**src/rtl/multicycle_ctrl.sv**
```systemverilog
// Multicycle CPU control FSM: FETCH/DECODE/EXEC/MEM/WB sequencing, datapath control, retire counter.
// Latency: ALU/jal/jalr 4 cycles, branch 3, store 4, load 5 (mem_ready=1); outputs are combinational from state/op_q.
// Backpressure: mem_ready=0 stalls in FETCH and MEM with outputs held; mem_ready is ignored in other states.
module multicycle_ctrl (
    input  logic        clk,
    input  logic        rst,
    input  logic [3:0]  op,
    input  logic        zero,
    input  logic        mem_ready,
    output logic        mem_req,
    output logic        wmem,
    output logic        memc,
    output logic        m2reg,
    output logic        wreg,
    output logic        jal,
    output logic [2:0]  ALUOp,
    output logic        alucsrc,
    output logic [1:0]  PCsrc,
    output logic        pc_we,
    output logic        ir_we,
    output logic [2:0]  state,
    output logic [15:0] instret
);

    // CPU opcode encoding of the instruction register op field
    localparam logic [3:0] OP_JAL  = 4'b0000;
    localparam logic [3:0] OP_JALR = 4'b0001;
    localparam logic [3:0] OP_BEQ  = 4'b0010;
    localparam logic [3:0] OP_BLE  = 4'b0011;
    localparam logic [3:0] OP_LB   = 4'b0100;
    localparam logic [3:0] OP_LW   = 4'b0101;
    localparam logic [3:0] OP_SB   = 4'b0110;
    localparam logic [3:0] OP_SW   = 4'b0111;
    localparam logic [3:0] OP_ADD  = 4'b1000;
    localparam logic [3:0] OP_SUB  = 4'b1001;
    localparam logic [3:0] OP_AND  = 4'b1010;
    localparam logic [3:0] OP_OR   = 4'b1011;
    localparam logic [3:0] OP_ADDI = 4'b1100;
    localparam logic [3:0] OP_SUBI = 4'b1101;
    localparam logic [3:0] OP_ANDI = 4'b1110;
    localparam logic [3:0] OP_ORI  = 4'b1111;

    // ALU operation codes
    localparam logic [2:0] ALU_ADD = 3'd0;
    localparam logic [2:0] ALU_SUB = 3'd1;
    localparam logic [2:0] ALU_AND = 3'd2;
    localparam logic [2:0] ALU_OR  = 3'd3;
    localparam logic [2:0] ALU_BEQ = 3'd4;
    localparam logic [2:0] ALU_BLE = 3'd5;

    // PC source select
    localparam logic [1:0] PC_SEQ = 2'd0;  // PC+2
    localparam logic [1:0] PC_REL = 2'd1;  // PC+imm
    localparam logic [1:0] PC_REG = 2'd2;  // rs1+imm

    typedef enum logic [2:0] {
        S_FETCH  = 3'd0,
        S_DECODE = 3'd1,
        S_EXEC   = 3'd2,
        S_MEM    = 3'd3,
        S_WB     = 3'd4
    } state_t;

    state_t      state_q;
    state_t      state_d;
    logic [3:0]  op_q;
    logic [15:0] instret_q;

    // Raw (ungated) control values from the FSM decode
    logic        mem_req_c;
    logic        wmem_c;
    logic        memc_c;
    logic        m2reg_c;
    logic        wreg_c;
    logic        jal_c;
    logic [2:0]  aluop_c;
    logic        alucsrc_c;
    logic [1:0]  pcsrc_c;
    logic        pc_we_c;
    logic        ir_we_c;

    // Opcode class flags, all derived from the latched opcode only
    logic        is_load;
    logic        is_store;
    logic        is_branch;
    logic        is_link;
    logic [2:0]  dec_aluop;
    logic        dec_alucsrc;

    // ALU control for the latched opcode; shared by EXEC and WB so WB holds the EXEC values
    always_comb begin
        dec_aluop   = ALU_ADD;
        dec_alucsrc = 1'b0;
        case (op_q)
            OP_ADD:  begin dec_aluop = ALU_ADD; dec_alucsrc = 1'b0; end
            OP_SUB:  begin dec_aluop = ALU_SUB; dec_alucsrc = 1'b0; end
            OP_AND:  begin dec_aluop = ALU_AND; dec_alucsrc = 1'b0; end
            OP_OR:   begin dec_aluop = ALU_OR;  dec_alucsrc = 1'b0; end
            OP_ADDI: begin dec_aluop = ALU_ADD; dec_alucsrc = 1'b1; end
            OP_SUBI: begin dec_aluop = ALU_SUB; dec_alucsrc = 1'b1; end
            OP_ANDI: begin dec_aluop = ALU_AND; dec_alucsrc = 1'b1; end
            OP_ORI:  begin dec_aluop = ALU_OR;  dec_alucsrc = 1'b1; end
            OP_LB, OP_LW, OP_SB, OP_SW:
                     begin dec_aluop = ALU_ADD; dec_alucsrc = 1'b1; end
            OP_BEQ:  begin dec_aluop = ALU_BEQ; dec_alucsrc = 1'b0; end
            OP_BLE:  begin dec_aluop = ALU_BLE; dec_alucsrc = 1'b0; end
            OP_JAL:  begin dec_aluop = ALU_ADD; dec_alucsrc = 1'b0; end
            OP_JALR: begin dec_aluop = ALU_ADD; dec_alucsrc = 1'b1; end
            default: begin dec_aluop = ALU_ADD; dec_alucsrc = 1'b0; end
        endcase
    end

    assign is_load   = (op_q == OP_LB) || (op_q == OP_LW);
    assign is_store  = (op_q == OP_SB) || (op_q == OP_SW);
    assign is_branch = (op_q == OP_BEQ) || (op_q == OP_BLE);
    assign is_link   = (op_q == OP_JAL) || (op_q == OP_JALR);

    // State register; reset aborts any in-flight instruction and restarts at FETCH
    always_ff @(posedge clk or posedge rst) begin
        if (rst) begin
            state_q <= S_FETCH;
        end else begin
            state_q <= state_d;
        end
    end

    // Opcode latch: captured once in DECODE so later states never see IR changes
    always_ff @(posedge clk or posedge rst) begin
        if (rst) begin
            op_q <= 4'd0;
        end else if (state_q == S_DECODE) begin
            op_q <= op;
        end
    end

    // Next-state and control decode; everything defaults to 0 so unlisted outputs stay low
    always_comb begin
        state_d   = S_FETCH;
        mem_req_c = 1'b0;
        wmem_c    = 1'b0;
        memc_c    = 1'b0;
        m2reg_c   = 1'b0;
        wreg_c    = 1'b0;
        jal_c     = 1'b0;
        aluop_c   = ALU_ADD;
        alucsrc_c = 1'b0;
        pcsrc_c   = PC_SEQ;
        pc_we_c   = 1'b0;
        ir_we_c   = 1'b0;
        case (state_q)
            S_FETCH: begin
                // Instruction fetch is a halfword read
                mem_req_c = 1'b1;
                wmem_c    = 1'b0;
                memc_c    = 1'b1;
                if (mem_ready) begin
                    ir_we_c = 1'b1;
                    state_d = S_DECODE;
                end else begin
                    state_d = S_FETCH;
                end
            end
            S_DECODE: begin
                state_d = S_EXEC;
            end
            S_EXEC: begin
                aluop_c   = dec_aluop;
                alucsrc_c = dec_alucsrc;
                if (is_branch) begin
                    // zero is only meaningful here, during the compare
                    pc_we_c = 1'b1;
                    pcsrc_c = zero ? PC_SEQ : PC_REL;
                    state_d = S_FETCH;
                end else if (is_load || is_store) begin
                    state_d = S_MEM;
                end else begin
                    state_d = S_WB;
                end
            end
            S_MEM: begin
                // Address stays on the ALU (base+imm) for the whole access
                mem_req_c = 1'b1;
                aluop_c   = ALU_ADD;
                alucsrc_c = 1'b1;
                wmem_c    = is_store;
                memc_c    = (op_q == OP_LW) || (op_q == OP_SW);
                if (!mem_ready) begin
                    state_d = S_MEM;
                end else if (is_store) begin
                    pc_we_c = 1'b1;
                    pcsrc_c = PC_SEQ;
                    state_d = S_FETCH;
                end else begin
                    state_d = S_WB;
                end
            end
            S_WB: begin
                aluop_c   = dec_aluop;
                alucsrc_c = dec_alucsrc;
                wreg_c    = 1'b1;
                pc_we_c   = 1'b1;
                m2reg_c   = is_load;
                jal_c     = is_link;
                if (op_q == OP_JAL) begin
                    pcsrc_c = PC_REL;
                end else if (op_q == OP_JALR) begin
                    pcsrc_c = PC_REG;
                end else begin
                    pcsrc_c = PC_SEQ;
                end
                state_d = S_FETCH;
            end
            default: begin
                // Unused encodings recover to FETCH with every output low
                state_d = S_FETCH;
            end
        endcase
    end

    // Reset masks every control output combinationally, not just on the next edge
    assign mem_req = mem_req_c & ~rst;
    assign wmem    = wmem_c    & ~rst;
    assign memc    = memc_c    & ~rst;
    assign m2reg   = m2reg_c   & ~rst;
    assign wreg    = wreg_c    & ~rst;
    assign jal     = jal_c     & ~rst;
    assign ALUOp   = aluop_c   & {3{~rst}};
    assign alucsrc = alucsrc_c & ~rst;
    assign PCsrc   = pcsrc_c   & {2{~rst}};
    assign pc_we   = pc_we_c   & ~rst;
    assign ir_we   = ir_we_c   & ~rst;
    assign state   = state_q   & {3{~rst}};
    assign instret = instret_q & {16{~rst}};

    // Retire counter: one count per PC load, wrapping naturally at 16 bits
    always_ff @(posedge clk or posedge rst) begin
        if (rst) begin
            instret_q <= 16'd0;
        end else begin
            instret_q <= instret_q + {15'd0, pc_we};
        end
    end

endmodule
```
**config.mk**
```make
export PLATFORM = ihp-sg13g2
export DESIGN_NAME = multicycle_ctrl
export DESIGN_NICKNAME = d
export VERILOG_FILES = /design/src/rtl/multicycle_ctrl.sv
export SDC_FILE = /design/constraint.sdc
export NUM_CORES = 1
export LEC_CHECK = 0
export ABC_AREA = 1
export ABC_CLOCK_PERIOD_IN_PS = 2600
export BUFFER_PORTS_ARGS = -buffer_cell sg13g2_buf_1
export CORE_MARGIN = 25
export CORE_UTILIZATION = 52
export DETAILED_ROUTE_END_ITERATION = 8
export HOLD_SLACK_MARGIN = 0.02
export PLACE_DENSITY_LB_ADDON = 0.12
export SYNTH_ARGS = -nofsm -noshare
export SYNTH_HDL_FRONTEND = slang
export SYNTH_SLANG_ARGS = --single-unit
```
**constraint.sdc**
```tcl
create_clock -name clk -period 2.6 [get_ports clk]
set_clock_uncertainty 0.2 [all_clocks]
set_input_delay 0.39 -clock clk [delete_from_list [all_inputs] [get_ports clk]]
set_output_delay 0.39 -clock clk [all_outputs]
set_load 0.01 [all_outputs]
```
Word-level counts from Yosys, hierarchy flattened
Memory sizes are Yosys's and may differ from the RTL's.
Index checks and enable logic that the tools add are counted.
{ "classes": {"muxes": 25, "n_reduce_logical": 10, "n_addsub": 1, "bitwise": 14, "eq_ne": 11} }
{ "op_table": {"columns": ["operator", "count"], "rows": [
  ["$add A16 B1 Y16", 1],
  ["$and A16 B16 Y16", 1],
  ["$eq A4 B3 Y1 const B", 4],
  ["$mux W3", 5],
  ["$mux W1", 13],
  ["$pmux W3 S4", 1],
  ["$and A1 B1 Y1", 9],
  ["$eq A4 B2 Y1 const B", 2],
  ["$and A3 B3 Y3", 2],
  ["$eq A3 B2 Y1 const B", 2],
  ["$logic_or A1 B1 Y1", 6],
  ["$eq A4 B1 Y1 const B", 1],
  ["$logic_not A4 Y1", 1],
  ["$mux W2", 2],
  ["$pmux W1 S2", 2],
  ["$pmux W2 S2", 1],
  ["$reduce_or A2 Y1", 2],
  ["$eq A3 B1 Y1 const B", 1],
  ["$eq A3 B3 Y1 const B", 1],
  ["$logic_not A3 Y1", 1],
  ["$pmux W1 S3", 1],
  ["$and A2 B2 Y2", 1],
  ["$not A1 Y1", 1]
]} }
{ "totals": {"n_memories": 1, "in_bits": 8, "romBits": 64, "out_inout_bits": 33, "reg_bits": 23} }
{ "mem_list": {"columns": ["name", "words", "width", "rd", "rd_clocked_by_memory_dff", "wr", "line", "rtl"], "rows": [
  ["(no name shown)", 16, 4, 1, 0, 0, "94", "case (op_q)"]
]} }

Longest topological paths before layout
Gate-level depths: netlist of run 1.
{ "depth": {"depth_word": 7, "ltp_mapped": 14, "depth_no_buf": 14} }

Least setup slack after synthesis of run 1
OpenSTA, ideal clock, no wires.
{ "synth_timing": {"path_type": "input -> register", "start": "input rst", "end": "register instret_q[15]", "path_slack_ns": 0.248, "required_time_ns": 2.281, "stages": 13, "n_path_buf": 0, "setup_ns": 0.119, "arrival_ns": 2.033, "cell_sequence": "inv_4 > nand2_1 > nor2_1 > nand3_1 > nand3_1 > nand4_1 > nor3_2 > nand4_1 > nor3_2 > nand3_1 > nor3_2 > nand3_1 > nand2_1"} }
{ "synth_via": {"elab_chain_cells": 3} }
{ "synth_rtl": {"columns": ["element", "line", "rtl"], "rows": [
  ["start: declaration", "6", "input logic rst,"],
  ["$not A1 Y1", "230", "assign pc_we = pc_we_c & ~rst;"],
  ["$and A1 B1 Y1", "230", null],
  ["via pc_we", "19", "output logic pc_we,"],
  ["$add A16 B1 Y16", "240", "instret_q <= instret_q + {15'd0, pc_we};"],
  ["end signal: assignment", "240", null],
  ["end: declaration", "67", "logic [15:0] instret_q;"]
]} }
The timed path passes the listed nets, and every way through them passes these cells.
A chain may end at the register's enable or synchronous reset.

Worst setup path in the final report of run 1
{ "layout_timing": {"start": "input rst", "end": "register instret_q[15]"} }
{ "layout_via": {"elab_chain_cells": 3} }
{ "layout_rtl": {"columns": ["element", "line"], "rows": [
  ["$not A1 Y1", "230"],
  ["$and A1 B1 Y1", "230"],
  ["$add A16 B1 Y16", "240"]
]} }
No other way between the ends.

==> flow_metrics.py, run 1 <==
metrics = {
    "logic_synthesis": {
        "synth_commonest_cells": "nor2_1, inv_1, dfrbpq_1, nand2_1",
        "syn_nets": 163,
        "synth_area_um2": 2270,
        "ys_seq_elements": 23,
        "synth_most_common_cell": "nor2_1",
        "synthTopCellsByArea": "dfrbpq_1, nor2_1, inv_1",
        "synthCells": 155,
        "yosys_warnings": 1,
        "synth_ff_type": "dfrbpq_1",
        "yosysSeqAreaShare_pct": 49.7,
        "synth_cell_types": 22,
        "syn_avg_cell_area_um2": 14.6,
        "synth_top_cell_by_area": "dfrbpq_1",
        "yosysTopAreaCellShare_pct": 49.7,
    },
    "power": {
        "vdd_drop_max_mv": 3.37,
        "power.density_nw_per_um2": 405,
        "power_leakage_nw": 109,
    },
    "timing": {
        "period_needed_ns": 2.26,
        "rsz0062_at_grt": "false",
        "relSlewSlack_pct": 91.4,
        "drv_fanout": 0,
        "setup_violations": 0,
        "drv_slew": 0,
        "layout_setup_ws_ns": 0.337,
        "fin_crit_sh_pct": 87.0,
        "fmax_mhz": 442,
        "tns_ns": 0,
        "tightest_slew_ns": 0.217,
        "hold_viol_final": 0,
    },
    "flow_run": {
        "maxCapViolCount": 0,
    },
    "layout": {
        "regArea_um2": 1130,
        "area_delta_synth_final_pct": 15.9,
        "antenna_cells": 0,
        "fillCellCount": 226,
        "finalNetCount": 215,
        "drive_above_1_share_pct": 7.77,
        "multiInputGateArea_um2": 931,
    },
    "detailed_routing": {
        "wl_metal2_mm": 2.50,
        "route.metal3.wl_mm": 1.92,
        "vias": 1074,
        "routed_wl_mm": 4.47,
        "postRouteAntennaNets": 0,
        "wl_metal4_um": 49,
        "dr.pass1.iters": 6,
        "vias_per_cell": 5.21,
        "drc_errors": 0,
        "wire_per_inst_um": 21.7,
        "drtIter0Drc": 49,
    },
    "floorplanning": {
        "die_area_um2": 13500,
        "die_w_um": 116,
        "core_area_um2": 4190,
        "die_y_um": 116,
        "num_io_pins": 41,
        "start_util_pct": 54.0,
        "num_rows": 17,
        "taps": 0,
    },
    "global_route": {
        "grt.metal3_usage_pct": 7.41,
        "overflow": 0,
        "grt.metal4_usage_pct": 0,
        "grt_use_metal2_pct": 12.1,
        "grt_first_pass_wirelength_mm": 7.06,
        "grt_antenna_before_repair": 0,
        "grt_pass1_vias": 1093,
        "grt_busiest_layer": "Metal2",
        "grt_max_degree": 9,
        "track_usage_pct": 4.74,
    },
    "min_path": {
        "min_path_type": "register to register",
        "hp-start": "instret_q[8]$_DFF_PP0_",
    },
    "setup_path": {
        "worst-setup-path-type": "primary input to register",
        "crit_path_start": "rst",
        "reg2reg_to": "instret_q[15]$_DFF_PP0_",
        "end_kind": "register",
        "reg2reg_depth": 12,
        "startpoint_type": "primary input",
        "required_ns": 2.48,
        "reg2reg_slack_ns": 0.40,
        "crit_arrival_ns": 2.14,
        "cp_max_fo": 7,
        "reg2reg_from": "op_q[1]$_DFFE_PP0P_",
        "endpoint": "instret_q[15]$_DFF_PP0_",
    },
    "place": {
        "numPortBuffers": 40,
        "post-place-ws_ns": 0.154,
        "place.gp.congestion": 0.514,
        "dp.final_hpwl_mm": 3.74,
    },
    "clocking": {
        "cts_tree": "built",
        "cts_inserted_buffers": 5,
        "clock-sinks": 23,
        "postCtsSetupRepairBufs": 0,
        "htreeDepth": 2,
        "hold_buffers": 0,
        "cts_buffer_depth": 2,
        "cts_resized": 0,
        "clock_latency_ns": 0.19,
        "cts_root_buf": "buf_2",
        "clk_pin_slew_ns": 0.06,
    },
    "run_status": {
        "outcome": "finished clean",
    },
}
-- area by class of cell --
type,instances,share of cell area (%)
clock inverters,1,0.207
flip-flops and latches,23,42.9
multi-input cells,101,35.4
clock buffers,5,1.73
inverters,28,6.49
repair buffers,48,13.3
-- report_power, final --
group | switching, mW | internal (mW)
clock network | 0.0686 | 0.0396
registers | 0.0571 | 0.606
logic | 0.187 | 0.105
total | 0.312 | 0.751
-- how the worst min path moves through the flow --
| stage | end | slack, ns | cells past startpoint |
|---|---|---|---|
| floorplan | instret_q[12]$_DFF_PP0_ | 0.06 | 1 |
| global placement | instret_q[3]$_DFF_PP0_ | 0.07 | 1 |
| detailed placement | instret_q[12]$_DFF_PP0_ | 0.08 | 1 |
| CTS | instret_q[8]$_DFF_PP0_ | 0.1 | 1 |
| global route | instret_q[8]$_DFF_PP0_ | 0.10 | 1 |
| finish | instret_q[8]$_DFF_PP0_ | 0.09 | 1 |
-- logic make-up (layout without fill, tap and decap cells) --
kind of cell	Yosys count	in the layout	synth area share (%)
AO/OA/AOI/OAI	16	16	6.48
flip-flops	23	23	49.7
buffers and inverters	31	82	9.21
AND/OR/NAND/NOR	76	76	28.8
XOR/XNOR	9	9	5.76
-- state kept, by name, summed over array words and instances, names as in the netlist --
signal	flops
op_q	4
instret_q	16
state_q	3
-- per-stage QoR --
step | util [%] | instance area, µm² | cells | total power, mW | hold WS [ns]
after floorplan | - | 2270 | 155 | 0.858 | 0.0605
after global placement | 61.4 | 2580 | 200 | 0.960 | 0.0709
after detailed placement | 61.4 | 2580 | 200 | 0.965 | 0.0754
after CTS | 62.6 | 2630 | 206 | 1.07 | 0.0970
after global routing | 62.6 | 2630 | 206 | 1.13 | 0.103
final | 62.6 | 2630 | 206 | 1.06 | 0.0900
-- placed cells by master, fill, tap and decap left out --
cell type | netlist | routed
buf_1 | 2 | 48
nor2_1 | 28 | 28
inv_1 | 24 | 25
dfrbpq_1 | 23 | 23
nand2_1 | 14 | 14
nand3_1 | 8 | 8
nor2b_1 | 8 | 8
xnor2_1 | 8 | 8
a21oi_1 | 8 | 8
o21ai_1 | 7 | 7
nor3_1 | 5 | 5
buf_2 | 0 | 5
nor3_2 | 4 | 4
inv_4 | 3 | 3
and2_1 | 3 | 3
nor2_2 | 2 | 2
nand4_1 | 2 | 2
nand2_2 | 1 | 1
inv_2 | 1 | 1
a22oi_1 | 1 | 1
nor4_1 | 1 | 1
xor2_1 | 1 | 1
-- routing by layer --
metal	vias up	share of wire [%]
Metal4	0	1.1
Metal1	603	-
Metal5	-	0
Metal3	11	43
Metal2	460	56
-- critical path, cell delays in order --
cell and delay (ns):
buf_1 0.14, inv_4 0.07, nand2_1 0.07, nor2_1 0.10, nand3_1 0.09, nand3_1 0.10, nand4_1 0.16, nor3_2 0.16
nand4_1 0.17, nor3_2 0.16, nand3_1 0.23, nor3_2 0.17, nand3_1 0.10, nand2_1 0.05
(Power assumes the default switching activity.)
==> run 2: changes to the inputs <==
--- a/config.mk
+++ b/config.mk
@@ -6,10 +6,10 @@
 export NUM_CORES = 1
 export LEC_CHECK = 0
 export ABC_AREA = 1
-export ABC_CLOCK_PERIOD_IN_PS = 2600
+export ABC_CLOCK_PERIOD_IN_PS = 2900
 export BUFFER_PORTS_ARGS = -buffer_cell sg13g2_buf_1
 export CORE_MARGIN = 25
-export CORE_UTILIZATION = 52
+export CORE_UTILIZATION = 56
 export DETAILED_ROUTE_END_ITERATION = 8
 export HOLD_SLACK_MARGIN = 0.02
 export PLACE_DENSITY_LB_ADDON = 0.12
==> constraint.sdc (replaced) <==
create_clock -name clk -period 2.9 [get_ports clk]
set_clock_uncertainty 0.2 [all_clocks]
set_input_delay 0.435 -clock clk [delete_from_list [all_inputs] [get_ports clk]]
set_output_delay 0.435 -clock clk [all_outputs]
set_load 0.01 [all_outputs]
==> flow_metrics.py, run 2 (synthesis gave the netlist of run 1 again) <==
metrics = {
    "place": {
        "dp.final_hpwl_mm": 3.71,
        "numPortBuffers": 40,
        "post-place-ws_ns": 0.163,
        "place.gp.congestion": 0.491,
        "post_dp_cell_area_um2": 2560,
    },
    "timing": {
        "tightest_slew_ns": 0.274,
        "drv_slew": 0,
        "drv_fanout": 0,
        "layout_setup_ws_ns": 0.373,
        "period_needed_ns": 2.53,
        "rsz0062_at_grt": "false",
        "hold_viol_final": 0,
        "fin_crit_sh_pct": 87.1,
        "setup_violations": 0,
        "fmax_mhz": 396,
        "relSlewSlack_pct": 89.1,
        "tns_ns": 0,
    },
    "layout": {
        "layout.cells.most_common_list": "buf_1, nor2_1, inv_1",
        "largest_register_ff_count": 16,
        "area_delta_synth_final_pct": 15.3,
        "regArea_um2": 1130,
        "multiInputGateArea_um2": 931,
        "regMostFlops": "instret_q",
        "final_common_cell": "buf_1",
        "fillCellCount": 194,
        "antenna_cells": 0,
        "finalNetCount": 213,
        "largestRegisters": "instret_q: 16 flops, op_q: 4 flops, state_q: 3 flops",
        "fin_area_um2": 2610,
        "drive_above_1_share_pct": 7.84,
    },
    "setup_path": {
        "worst-setup-path-type": "primary input to register",
        "required_ns": 2.80,
        "startpoint_type": "primary input",
        "crit_arrival_ns": 2.42,
        "end_kind": "register",
        "cp_max_fo": 7,
    },
    "power": {
        "vdd_drop_max_mv": 2.93,
        "power.density_nw_per_um2": 363,
        "p_sw_uw": 276,
        "intPower_uw": 673,
        "power_leakage_nw": 86.2,
        "p_comb_share_pct": 26.9,
        "swShare_pct": 29.1,
        "p_seq_share_pct": 62.4,
        "clkPwrFrac_pct": 10.7,
    },
    "clocking": {
        "hold_buffers": 0,
        "cts_inserted_buffers": 5,
        "htreeDepth": 2,
        "clk_pin_slew_ns": 0.07,
        "clock_latency_ns": 0.20,
        "cts_root_buf": "buf_2",
        "cts_resized": 0,
        "clock-sinks": 23,
        "postCtsSetupRepairBufs": 0,
        "cts_tree": "built",
        "cts_buffer_depth": 2,
    },
    "floorplanning": {
        "die_w_um": 114,
        "start_util_pct": 59.6,
        "num_io_pins": 41,
        "die_y_um": 114,
        "num_rows": 16,
        "core_area_um2": 3800,
        "taps": 0,
        "die_area_um2": 12900,
    },
    "detailed_routing": {
        "vias_per_cell": 5.43,
        "drtIter0Drc": 76,
        "postRouteAntennaNets": 0,
        "routed_wl_mm": 4.42,
        "wire_per_inst_um": 21.7,
        "drc_errors": 0,
        "dr.pass1.iters": 4,
        "vias": 1108,
    },
    "global_route": {
        "grt_antenna_before_repair": 0,
        "grt_pass1_vias": 1126,
        "grt_max_degree": 9,
        "track_usage_pct": 5.23,
        "overflow": 0,
        "grt_first_pass_wirelength_mm": 7.18,
    },
    "run_status": {
        "outcome": "finished clean",
    },
    "flow_run": {
        "maxCapViolCount": 0,
    },
    "min_path": {
        "min_path_type": "register to register",
    },
}
## run 2: final cells by class
| type | count | share of cell area [%] |
|---|---|---|
| repair buffers | 46 | 12.8 |
| multi-input cells | 101 | 35.6 |
| clock buffers | 5 | 1.74 |
| flip-flops and latches | 23 | 43.1 |
| clock inverters | 1 | 0.208 |
| inverters | 28 | 6.53 |
## run 2: path summary, 6_finish.rpt
path,start,endpoint,slack [ns],depth (start not counted)
max,rst,instret_q[15]$_DFF_PP0_,0.37,13
min,instret_q[12]$_DFF_PP0_,instret_q[12]$_DFF_PP0_,0.1,1
max reg2reg,state_q[2]$_DFF_PP0_,instret_q[15]$_DFF_PP0_,0.52,14
min reg2reg,instret_q[12]$_DFF_PP0_,instret_q[12]$_DFF_PP0_,0.1,1
max in group asynchronous,rst,instret_q[14]$_DFF_PP0_,1.62,4
min in group asynchronous,rst,instret_q[11]$_DFF_PP0_,0.59,3
## run 2: layer usage
metal   GRT usage [%]  wire, µm
Metal2           14.7      2600
Metal3           7.16      1760
Metal4              0        60
Metal5              0         0
## run 2: power by group through the flow
stage               registers (mW)  logic [mW]  clock network, mW
global route                 0.601       0.296              0.115
floorplan                    0.587       0.183                  0
CTS                          0.592       0.260              0.103
global placement             0.597       0.253                  0
detailed placement           0.600       0.259                  0
finish                       0.592       0.256              0.101
## run 2: critical path, stage by stage
cell and delay [ns]:
buf_1 0.14, nor2_2 0.09, nand3_1 0.17, nand3_1 0.15
nand4_1 0.27, nor3_2 0.19, nand4_1 0.27, nor3_2 0.18
nand3_1 0.21, nor2_1 0.12, nand3_1 0.09, nand2_1 0.05
nand2_1 0.04
## run 2: stage by stage
| stage | utilization (%) | instances | hold WS, ns | power (mW) |
|---|---|---|---|---|
| 2_1_floorplan | - | 155 | 0.0605 | 0.769 |
| 5_1_grt | 68.7 | 204 | 0.113 | 1.01 |
| 3_5_place_dp | 67.4 | 198 | 0.0744 | 0.859 |
| 3_3_place_gp | 67.4 | 198 | 0.0744 | 0.850 |
| 6_report | 68.7 | 204 | 0.0955 | 0.949 |
| 4_1_cts | 68.7 | 204 | 0.0961 | 0.956 |
